**src/rtl/serdes_pkg.sv**
```systemverilog
// Shared types and constants for the serializer control slice.
// Holds the two-state FSM encoding, the handshake signal width and the
// mux-select width helper used to size the word counter.
package serdes_pkg;

  // Controller states: IDLE waits for a parallel message, SEND walks its words.
  typedef enum logic {
    IDLE = 1'b0,
    SEND = 1'b1
  } serializer_state_t;

  // Width of every valid/ready/enable handshake signal.
  localparam int unsigned HS_W = 1;

  // Narrowest select the mux may have, even for single-word messages.
  localparam int unsigned SEL_W_MIN = 1;

  // Select width for a message of n words, never below SEL_W_MIN.
  function automatic int sel_width(input int n);
    int w;
    w = (n > 1) ? $clog2(n) : 0;
    return (w > int'(SEL_W_MIN)) ? w : int'(SEL_W_MIN);
  endfunction

endpackage

```
**src/rtl/word_counter.sv**
```systemverilog
// Word index counter for the serializer: clear or increment, SEL_W bits wide.
// Latency: count updates on the clock edge after clr/inc is presented.
// Backpressure: none of its own; the controller holds inc low to stall.
//
// Ports:
//   clk   - clock, all updates on rising edge
//   reset - synchronous active-low reset, forces count to 0
//   clr   - return count to 0 (wins over inc)
//   inc   - advance count by one
//   count - current word index
module word_counter #(
  parameter int SEL_W = 3
) (
  input  logic             clk,
  input  logic             reset,
  input  logic             clr,
  input  logic             inc,
  output logic [SEL_W-1:0] count
);

  // The controller only raises inc below the last index, so no wrap guard
  // is needed here; the addition stays exactly SEL_W bits wide.
  always_ff @(posedge clk) begin
    if (!reset) begin
      count <= '0;
    end else if (clr) begin
      count <= '0;
    end else if (inc) begin
      count <= count + SEL_W'(1);
    end
  end

endmodule

```
**src/rtl/serializer_ctrl.sv**
```systemverilog
// Serializer control: accepts a parallel message, then emits N_WORDS serial words.
// Latency: first word valid one cycle after acceptance; message period N_WORDS+1.
// Backpressure: send_rdy=0 freezes state and mux_sel; recv_rdy is low throughout SEND.
//
// Ports:
//   clk       - clock, all state changes on rising edge
//   reset     - synchronous active-low reset
//   recv_val  - upstream parallel message valid
//   recv_rdy  - controller can accept a parallel message (high only in IDLE)
//   en_reg    - load enable for the datapath parallel register (recv_val & recv_rdy)
//   mux_sel   - index of the word driven to the serial output
//   send_last - (only with SERIALIZER_CTRL_LAST_EN) final word of the message
//   send_val  - serial word valid downstream
//   send_rdy  - downstream accepts the serial word
//
// Build option: define SERIALIZER_CTRL_LAST_EN to add the send_last output.
module serializer_ctrl
  import serdes_pkg::*;
#(
  parameter int N_WORDS = 8,
  parameter int SEL_W   = sel_width(N_WORDS)
) (
  input  logic             clk,
  input  logic             reset,
  input  logic [HS_W-1:0]  recv_val,
  output logic [HS_W-1:0]  recv_rdy,
  output logic [HS_W-1:0]  en_reg,
  output logic [SEL_W-1:0] mux_sel,
`ifdef SERIALIZER_CTRL_LAST_EN
  output logic             send_last,
`endif
  output logic [HS_W-1:0]  send_val,
  input  logic [HS_W-1:0]  send_rdy
);

  localparam logic [SEL_W-1:0] LAST_CNT = SEL_W'(N_WORDS - 1);

  serializer_state_t state;
  serializer_state_t state_nxt;

  logic [SEL_W-1:0] cnt;
  logic             cnt_clr;
  logic             cnt_inc;
  logic             last_word;

  word_counter #(
    .SEL_W (SEL_W)
  ) u_word_counter (
    .clk   (clk),
    .reset (reset),
    .clr   (cnt_clr),
    .inc   (cnt_inc),
    .count (cnt)
  );

  always_ff @(posedge clk) begin
    if (!reset) begin
      state <= IDLE;
    end else begin
      state <= state_nxt;
    end
  end

  assign last_word = (cnt == LAST_CNT);

  always_comb begin
    state_nxt = state;
    cnt_clr   = 1'b0;
    cnt_inc   = 1'b0;
    recv_rdy  = '0;
    send_val  = '0;
    mux_sel   = '0;
    case (state)
      IDLE: begin
        recv_rdy = '1;
        if (recv_val != '0) begin
          state_nxt = SEND;
          cnt_clr   = 1'b1;
        end
      end
      SEND: begin
        // recv_val is deliberately ignored here: no overlap between messages.
        send_val = '1;
        mux_sel  = cnt;
        if (send_rdy != '0) begin
          if (last_word) begin
            // Returning to IDLE costs a cycle, giving the N_WORDS+1 period.
            state_nxt = IDLE;
            cnt_clr   = 1'b1;
          end else begin
            cnt_inc = 1'b1;
          end
        end
      end
    endcase
  end

  assign en_reg = recv_val & recv_rdy;

`ifdef SERIALIZER_CTRL_LAST_EN
  assign send_last = (state == SEND) && last_word;
`endif

endmodule

```
**config.mk**
```make
export PLATFORM = asap7
export DESIGN_NAME = serializer_ctrl
export DESIGN_NICKNAME = d
export VERILOG_FILES = /design/src/rtl/serdes_pkg.sv /design/src/rtl/word_counter.sv /design/src/rtl/serializer_ctrl.sv
export SDC_FILE = /design/constraint.sdc
export NUM_CORES = 1
export LEC_CHECK = 0
export BUFFER_PORTS_ARGS = -buffer_cell BUFx2_ASAP7_75t_R
export CORE_AREA = 1.2 1.2 5.3 5.5
export CORNER = TC
export CTS_CLUSTER_SIZE = 14
export DETAILED_ROUTE_END_ITERATION = 10
export DIE_AREA = 0 0 6.5 6.7
export PLACE_DENSITY = 0.46
export SKIP_LAST_GASP = 1
export SLEW_MARGIN = 20
export SYNTH_ARGS = -nofsm -noshare
export SYNTH_HDL_FRONTEND = slang
export SYNTH_SLANG_ARGS = --single-unit
```
**constraint.sdc**
```tcl
# times in ps, capacitances in fF
create_clock -name clk -period 201 [get_ports clk]
set_input_delay 40.2 -clock clk [delete_from_list [all_inputs] [get_ports clk]]
set_output_delay 40.2 -clock clk [all_outputs]
set_load 5 [all_outputs]
```
Word-level counts from Yosys, hierarchy flattened. Index checks and enable logic that the tools add are counted.

Register bits: 4. Output and inout bits: 6.

Add/subtract/negate cells: 1. Eq/ne operators: 1. Mux-type cells: 12. Bitwise gates (word level): 3. Reduce and logical (&&, ||, !) cells: 1.

Operators with widths (count): 1-bit two-way mux (9); 1-bit case mux with 2 select lines (2); 3-bit by 1-bit adder with 3-bit output (second input constant) (1); 3-bit equality test (second input constant) (1); 3-bit two-way mux (1); 1-bit inverter (2); 2-bit OR reduction (1); 1-bit AND (1).

Depth between registers and ports, before layout. Gate-level depths: netlist of the first run.

Depth in word-level cells: 5. Gate-level depth with buffers: 4. Gate-level depth less buffers: 3.

By module. A second synthesis of the first run with hierarchy kept.

Cell total of the unflattened synthesis: 30. Area, all modules: 3.630 um^2.

Modules (own cells, without submodules): word_counter (instances 1, cells an instance 17, area each 2.260 um^2, sequential area each 0.875 um^2); serializer_ctrl (instances 1, cells an instance 13, area each 1.371 um^2, sequential area each 0.292 um^2).

Worst setup path before layout of the first run. Ideal clock, no wire load.

Path type: reg2reg. Start point: reg state. End point: reg u_word_counter.count[2]. Setup time: 20.5 ps. Arrival time: 187.1 ps. Required time: 180.5 ps. Setup slack: -6.6 ps. Cell stages (with the launch flop): 5. Path buffers: 1. Period minus slack after synthesis: 207.6 ps. Cells stage by stage: DFFHQNx1 -> BUFx6f -> NOR2x2 -> AO31x2 -> AND4x2.

Word-level cells in the longest chain between the ends: 3. Elaborated cells between the ends (all ways): 4.

RTL lines: from (decl) (RTL line serializer_ctrl.sv:38) `serializer_state_t state;`; from (signal assigned) (RTL line serializer_ctrl.sv:60) `state <= state_nxt;`; 1-bit inverter; 1-bit case mux with 2 select lines (RTL line serializer_ctrl.sv:73) `case (state)`; 2-bit OR reduction (no source line); to (signal assigned) (RTL line word_counter.sv:29) `count <= count + SEL_W'(1);`; to (decl) (RTL line word_counter.sv:18) `output logic [SEL_W-1:0] count`.

Parallel ways exist; a longest one is shown, timed or not. A chain may end at the register's enable or synchronous reset.

Worst setup path in the final report of the first run.
Start point: reg state. End point: out mux_sel[0].

Word-level cells in the longest chain between the ends: 1.

RTL lines: 3-bit two-way mux (RTL line serializer_ctrl.sv:73); to (decl) (RTL line serializer_ctrl.sv:28) `output logic [SEL_W-1:0] mux_sel,`.

No other way between the ends.

==> impl_results.rst, run 1 <==
.. list-table::
   :header-rows: 1

   * - Metric
     - Value
   * - Placed cell count
     - 66
   * - Setup slack after layout
     - -6.151 ps
   * - Syn Std Cell Area
     - 3.616 sq um
   * - Overall routing resource usage
     - 2.629%
   * - Number of detailed-route iterations in the first pass
     - 2
   * - Total of flip-flops plus latches after synthesis
     - 4
   * - Count of inserted antenna diode cells
     - 0
   * - Seq pwr share
     - 36.2%
   * - Maximum clock skew at final layout
     - 3.077 ps
   * - Transition at the pin with the smallest max-transition slack
     - 60.34 ps
   * - Pint
     - 0.05248 mW
   * - Final instance area
     - 6.197 sq um
   * - Arr. time, crit path
     - 167 ps
   * - Remaining DRCs
     - 0
   * - Ratio of final minimum period to clock period
     - 103.1%
   * - ANT nets after route
     - 0
   * - Synth area leader
     - DFFHQNx1_ASAP7_75t_R
   * - Class of the worst hold path
     - input port to flop
   * - Distinct cell type count after synthesis
     - 17
   * - Fin. Hold Viols
     - 0
   * - Area added between synthesis and finish
     - 71.36%
   * - Pin count of the biggest net entering global routing
     - 6
   * - Synthesized instance count
     - 28
   * - Clock buffer depth
     - 2
   * - Most frequent standard cell in the layout excluding fill and tap cells
     - BUFx2_ASAP7_75t_R
   * - Clock Tree Root
     - BUFx2_ASAP7_75t_R
   * - Area of combinational cells with multiple inputs
     - 2.070 sq um
   * - Global route hottest layer
     - M3
   * - Critical path launch point type
     - flop
   * - Non-filler instance count after layout
     - 74
   * - Fraction of power consumed by combinational cells
     - 21.6%
   * - Power per standard cell area
     - 11,760 mW/mm^2
   * - Clock tree from TritonCTS
     - built
   * - Core Box Area
     - 16.40 sq um
   * - Setup repair after global routing missed its margin
     - true
   * - Detailed Place HPWL
     - 58.70 microns
   * - Grt ovf
     - 0
   * - Max_slew headroom
     - 81.14%
   * - Insertion delay of the later-clocked pin in the worst-skew pair
     - 35 ps
   * - GRT M3 Usage
     - 5.412%
   * - Overall die area
     - 43.55 sq um
   * - M2 usage
     - 4.170%
   * - Drt first-iter violations
     - 7
   * - Placement-stage cell area
     - 5.016 sq um
   * - Count of filler cells inserted in the layout
     - 85
   * - Commonest cells after routing, fill and taps aside
     - BUFx2_ASAP7_75t_R (8), BUFx6f_ASAP7_75t_R (6), INVx1_ASAP7_75t_R (5)
   * - Switching pwr
     - 0.02037 mW
   * - Ratio of cells with drive above 1 in the final layout
     - 72.73%
   * - Count of standard-cell rows
     - 15
   * - Number of buffer cells added on primary ports
     - 9
   * - Number of placed I/O pins
     - 10
   * - Crit Path Max Fanout
     - 4
   * - Placer Congestion
     - 0.4481
   * - Minimum setup slack among reg-to-reg paths
     - 9 ps
   * - Endpoint required time on the critical path
     - 161 ps
   * - Most area-consuming cells after synthesis
     - DFFHQNx1_ASAP7_75t_R (32%), AND4x2_ASAP7_75t_R (6.5%), AO31x2_ASAP7_75t_R (6.5%), INVx1_ASAP7_75t_R (6.0%), OA31x2_ASAP7_75t_R (6.0%)
   * - CTS Sinks
     - 4
   * - Initial core utilization
     - 22.05%
   * - Share of synthesized area occupied by flip-flops and latches
     - 32.26%
   * - Clock edge transition at the registers on the reported setup and hold paths
     - 13 ps
   * - Shortest clock period the worst path allows after layout
     - 207.2 ps
   * - Outcome
     - finished with violations
   * - Number of global-route vias before repair
     - 321
   * - Sw Ratio
     - 27.96%
   * - First-pass GRT wire length
     - 136 microns
   * - Critical path start-end classification
     - flop to output pin
   * - GR Layer Usage M4
     - 1.649%
   * - Count of warnings emitted by yosys
     - 1
   * - Worst hold slack
     - 29.01 ps
   * - Max IR drop VDD
     - 4.353 mV
   * - Overall power after layout
     - 0.07286 mW
   * - Net Count, Synth
     - 32
   * - DP Worst Slack
     - 10.61 ps
   * - Achievable frequency
     - 4827 MHz
   * - Number of nets at the end of the flow
     - 49
   * - Vias
     - 285
   * - Clk pwr share
     - 42.2%
   * - Maximum capacitance violations
     - 0
   * - Total CTS buffers
     - 3
   * - Level count of the clock H-tree
     - 1
   * - Kind of end point of the critical path
     - output pin
   * - Die Y
     - 6.700 microns
   * - Leakage power total
     - 5.974 nW
   * - Endpoints failing setup
     - 5
   * - Top-area cell type share of the netlist area
     - 32.26%
   * - Die width
     - 6.500 microns
   * - Total of hold buffers inserted after clock tree synthesis
     - 0
   * - Post-detailed-route via-to-cell ratio
     - 3.851
   * - Pins Over Slew Limit
     - 0
   * - Post-Synthesis Mean Instance Area
     - 0.1291 sq um
   * - Routed wire length per instance
     - 1.081 microns
   * - Final wirelength
     - 80 microns
   * - Failing checks
     - negative setup slack
   * - Register cell area after layout
     - 1.181 sq um
cell usage after synthesis, drive strengths merged:
cell type	number
OA211	1
DFFHQN	4
OA21	2
NAND2	1
AND2	1
AO31	1
INV	7
OA31	1
BUF	1
XNOR2	1
OR5	1
NOR2	3
AND4	2
AND3	2
sequential cells by signal, indices dropped and copies added (netlist names):
name / count
u_word_counter.count: 3
state: 1
power by group through the flow:
stage	Sequential (mW)	Clock, mW	Combinational (mW)
after floorplan	0.0270	0	0.00837
after global placement	0.0276	0	0.0106
after detailed placement	0.0277	0	0.0106
after CTS	0.0262	0.0309	0.0151
after global routing	0.0265	0.0323	0.0164
final	0.0264	0.0308	0.0157
worst max-delay path: stages (launching register included):
cell and delay, ps:
DFFHQNx2_ASAP7_75t_R 70, BUFx6f_ASAP7_75t_R 29, NOR2x2_ASAP7_75t_R 11, BUFx6f_ASAP7_75t_R 21
metal layers:
metal,vias to the layer above,wire length (microns)
M1,124,-
M5,0,6
M4,5,6
M7,-,0
M2,146,29
M3,10,37
M6,0,0
final timing paths:
| kind | startpoint | endpoint | cells after the start |
|---|---|---|---|
| max reg2reg | state$_SDFF_PN0_ | u_word_counter.count[2]$_SDFFE_PP0P_ | 5 |
| min reg2reg | state$_SDFF_PN0_ | u_word_counter.count[2]$_SDFFE_PP0P_ | 2 |
| min | reset | u_word_counter.count[2]$_SDFFE_PP0P_ | 2 |
| max | state$_SDFF_PN0_ | mux_sel[0] | 3 |
cell families (layout without fill, tap and decap cells):
| family | count (synthesis) | count (layout) | share of synthesized area [%] |
|---|---|---|---|
| flip-flops | 4 | 4 | 32.26 |
| AO/OA/AOI/OAI | 5 | 5 | 21.37 |
| AND/OR/NAND/NOR | 10 | 10 | 28.23 |
| buffers and inverters | 8 | 24 | 13.71 |
| XOR/XNOR | 1 | 1 | 4.435 |
what timing repair did:
item | CTS | global route
setup endpoints to repair | 5 | 6
pin swaps | 0 | 1
gates resized for setup | 8 | 7
setup buffers | 4 | 0
final cells by class:
cell class	instances	share of cell area [%]
sequential	4	19.06
inverter	7	5.647
tap	30	14.12
multi-input combinational	16	33.41
timing repair buffer	13	23.06
clock buffer	4	4.706
through the flow:
stage	util [%]	setup TNS (ps)
floorplan	-	-2.737
global placement	30.58	0
detailed placement	30.58	0
CTS	36.27	-25.60
global route	37.78	-56.23
finish	37.78	-20.66
No activity file was read; power rests on OpenSTA's default activity.
==> run 2: changes to the inputs <==
--- a/config.mk
+++ b/config.mk
@@ -6,14 +6,16 @@
 export NUM_CORES = 1
 export LEC_CHECK = 0
 export BUFFER_PORTS_ARGS = -buffer_cell BUFx2_ASAP7_75t_R
-export CORE_AREA = 1.2 1.2 5.3 5.5
+export CORE_AREA = 1 1 5.1 5.3
 export CORNER = TC
 export CTS_CLUSTER_SIZE = 14
 export DETAILED_ROUTE_END_ITERATION = 10
-export DIE_AREA = 0 0 6.5 6.7
+export DIE_AREA = 0 0 6.1 6.3
 export PLACE_DENSITY = 0.46
 export SKIP_LAST_GASP = 1
 export SLEW_MARGIN = 20
 export SYNTH_ARGS = -nofsm -noshare
 export SYNTH_HDL_FRONTEND = slang
+export SYNTH_HIERARCHICAL = 1
+export SYNTH_MINIMUM_KEEP_SIZE = 0
 export SYNTH_SLANG_ARGS = --single-unit
==> impl_results.rst, run 2 <==
.. list-table::
   :header-rows: 1

   * - Metric
     - Value
   * - Max IR drop VDD
     - 1.269 mV
   * - Grt ovf
     - 0
   * - Arr. time, crit path
     - 175 ps
   * - Distinct cell type count after synthesis
     - 16
   * - Setup slack after layout
     - -14.06 ps
   * - Post-Synthesis Mean Instance Area
     - 0.1210 sq um
   * - ANT nets after route
     - 0
   * - Achievable frequency
     - 4650 MHz
   * - Pin count of the biggest net entering global routing
     - 7
   * - Fin. Hold Viols
     - 0
   * - Count of standard-cell rows
     - 15
   * - Placement-stage cell area
     - 5.715 sq um
   * - Most numerous cell types in the synthesized netlist
     - AND2x2_ASAP7_75t_R (5), DFFHQNx1_ASAP7_75t_R (4), INVx1_ASAP7_75t_R (3), INVx2_ASAP7_75t_R (3)
   * - Synth area leader
     - DFFHQNx1_ASAP7_75t_R
   * - Outcome
     - finished with violations
   * - Non-filler instance count after layout
     - 81
   * - Clock Tree Root
     - BUFx2_ASAP7_75t_R
   * - First-pass GRT wire length
     - 129 microns
   * - Maximum clock skew at final layout
     - 2.438 ps
   * - Failing checks
     - negative setup slack
   * - Clock tree from TritonCTS
     - built
   * - Clock edge transition at the registers on the reported setup and hold paths
     - 12 ps
   * - Minimum setup slack among reg-to-reg paths
     - -11 ps
   * - Crit Path Max Fanout
     - 2
   * - Class of the worst hold path
     - input port to flop
   * - Count of inserted antenna diode cells
     - 0
   * - Vias
     - 317
   * - M4 Wirelength
     - 5 microns
   * - Worst hold path endpoint
     - u_word_counter/count[2]$_SDFFE_PP0P_
   * - Total of flip-flops plus latches after synthesis
     - 4
   * - End of the worst register-to-register path
     - u_word_counter/count[0]$_SDFFE_PP0P_
   * - Ratio of final minimum period to clock period
     - 107.0%
   * - Count of warnings emitted by yosys
     - 33
   * - Remaining DRCs
     - 0
   * - Kind of end point of the critical path
     - output pin
   * - Final setup TNS
     - -39.42 ps
   * - Critical path start-end classification
     - flop to output pin
   * - HP Start
     - reset
   * - Shortest clock period the worst path allows after layout
     - 215.1 ps
   * - Overall die area
     - 38.43 sq um
   * - Endpoint required time on the critical path
     - 161 ps
   * - Number of placed I/O pins
     - 10
   * - Placer Congestion
     - 0.4583
   * - Die width
     - 6.100 microns
   * - Setup repair after global routing missed its margin
     - true
   * - Top-area cell type share of the netlist area
     - 32.13%
   * - Net Count, Synth
     - 34
   * - Count of filler cells inserted in the layout
     - 103
   * - Max_slew headroom
     - 87.41%
   * - Share of synthesized area occupied by flip-flops and latches
     - 32.13%
   * - Final instance area
     - 6.853 sq um
   * - Final wirelength
     - 74 microns
   * - Post-detailed-route via-to-cell ratio
     - 3.914
   * - Commonest cells after routing, fill and taps aside
     - BUFx2_ASAP7_75t_R (10), BUFx3_ASAP7_75t_R (6), BUFx6f_ASAP7_75t_R (5), AND2x2_ASAP7_75t_R (4), INVx1_ASAP7_75t_R (3)
   * - Transition at the pin with the smallest max-transition slack
     - 40.28 ps
   * - Flip-flop count of the largest register after layout
     - 3
   * - Drt first-iter violations
     - 5
   * - Pins Over Slew Limit
     - 0
   * - Most flops, register
     - u_word_counter/count
   * - Post-synth ARST share
     - 0%
   * - Number of detailed-route iterations in the first pass
     - 2
   * - Worst hold slack
     - 42.18 ps
   * - Total CTS buffers
     - 3
   * - Maximum capacitance violations
     - 0
   * - Launching point of the worst reg2reg path
     - u_word_counter/count[2]$_SDFFE_PP0P_
   * - Routed wire length per instance
     - 0.9136 microns
   * - Power per standard cell area
     - 10,350 mW/mm^2
   * - Ratio of cells with drive above 1 in the final layout
     - 78.43%
   * - CTS Sinks
     - 4
   * - Synthesized instance count
     - 30
   * - Most area-consuming cells after synthesis
     - DFFHQNx1_ASAP7_75t_R (32%), AND2x2_ASAP7_75t_R (12%), AO31x2_ASAP7_75t_R (6.4%), OA211x2_ASAP7_75t_R (6.4%), AND3x1_ASAP7_75t_R (4.8%)
   * - Number of nets at the end of the flow
     - 56
   * - Syn Std Cell Area
     - 3.630 sq um
   * - Clock buffer depth
     - 2
   * - Insertion delay of the later-clocked pin in the worst-skew pair
     - 35 ps
   * - Reg2Reg Depth
     - 7
   * - Dominant register cell in the synthesized netlist
     - DFFHQNx1_ASAP7_75t_R
   * - Leakage power total
     - 7.713 nW
   * - Die Y
     - 6.300 microns
   * - Initial core utilization
     - 22.13%
   * - Cell with the most instances after synthesis
     - AND2x2_ASAP7_75t_R
   * - Critical path launch point type
     - flop
   * - Placed cell count
     - 72
   * - Detailed Place HPWL
     - 58.20 microns
   * - Level count of the clock H-tree
     - 1
   * - Overall routing resource usage
     - 2.904%
   * - Area added between synthesis and finish
     - 88.78%
   * - Final core utilization
     - 41.78%
   * - DP Worst Slack
     - -13.46 ps
   * - M3 wire length
     - 32 microns
   * - Most frequent standard cell in the layout excluding fill and tap cells
     - BUFx2_ASAP7_75t_R
   * - Endpoints failing setup
     - 5
   * - Largest registers
     - u_word_counter/count (3), state (1)
   * - Overall power after layout
     - 0.07091 mW
   * - Hold Path Cell Cnt
     - 3
   * - Core Box Area
     - 16.40 sq um
   * - Wire length on M2
     - 29 microns
   * - Number of global-route vias before repair
     - 330
   * - Number of buffer cells added on primary ports
     - 9
## run 2: changes by cell type after synthesis, moves of 2 or more
cell,before,now
AND4x2_ASAP7_75t_R,2,0
OR3x1_ASAP7_75t_R,0,2
INVx1_ASAP7_75t_R,5,3
INVx2_ASAP7_75t_R,1,3
NOR2x1_ASAP7_75t_R,2,0
AND2x2_ASAP7_75t_R,1,5
## run 2: worst max path at each step
stage | startpoint | to
2_1_floorplan | u_word_counter/count[0]$_SDFFE_PP0P_ | u_word_counter/count[2]$_SDFFE_PP0P_
3_3_place_gp | u_word_counter/count[1]$_SDFFE_PP0P_ | u_word_counter/count[2]$_SDFFE_PP0P_
3_5_place_dp | u_word_counter/count[1]$_SDFFE_PP0P_ | u_word_counter/count[2]$_SDFFE_PP0P_
4_1_cts | u_word_counter/count[2]$_SDFFE_PP0P_ | mux_sel[2]
5_1_grt | u_word_counter/count[2]$_SDFFE_PP0P_ | mux_sel[2]
6_report | u_word_counter/count[2]$_SDFFE_PP0P_ | mux_sel[2]
## run 2: what timing repair did
action / 4_1_cts / 5_1_grt
resized for setup: 15 / 0
setup buffers: 5 / 0
pin swaps: 2 / 1
setup endpoints to repair: 6 / 6
hold buffers: 0 / 0
## run 2: area by class of cell
type / count / area [sq um] / area share [%]
Multi-Input combinational cell: 18 / 2.231 / 32.55
Timing Repair Buffer: 17 / 1.691 / 24.68
Sequential cell: 4 / 1.196 / 17.45
Tap cell: 30 / 0.8748 / 12.77
Inverter: 8 / 0.5686 / 8.298
Clock buffer: 4 / 0.2916 / 4.255
## run 2: routing by layer
| metal | part of all wire, % | vias up | global-route usage, % |
|---|---|---|---|
| M7 | 0 | - | 0 |
| M6 | 0 | 0 | 0 |
| M5 | 9.5 | 0 | 3.156 |
| M4 | 6.8 | 10 | 1.606 |
| M3 | 43 | 15 | 4.638 |
| M2 | 39 | 153 | 5.215 |
| M1 | - | 139 | - |
## run 2: logic make-up (layout without fill, tap and decap cells)
| group | count (synthesis) | after routing | synth area share [%] |
|---|---|---|---|
| AO/OA/AOI/OAI | 6 | 6 | 21.29 |
| buffers and inverters | 8 | 29 | 14.86 |
| AND/OR/NAND/NOR | 12 | 12 | 31.73 |
| flip-flops | 4 | 4 | 32.13 |
## run 2: power by group
part | internal [mW] | leakage, nW | switching, mW | total [mW]
sequential | 0.0247 | 0.994 | 0.000946 | 0.0257
combinational | 0.00737 | 6.45 | 0.00770 | 0.0151
clock | 0.0198 | 0.273 | 0.0103 | 0.0302
## run 2: critical path, stage by stage, from the launching register on
cell and delay [ps]:
DFFHQNx2_ASAP7_75t_R 73, INVx8_ASAP7_75t_R 14, BUFx6f_ASAP7_75t_R 17, AND2x4_ASAP7_75t_R 17, BUFx6f_ASAP7_75t_R 18
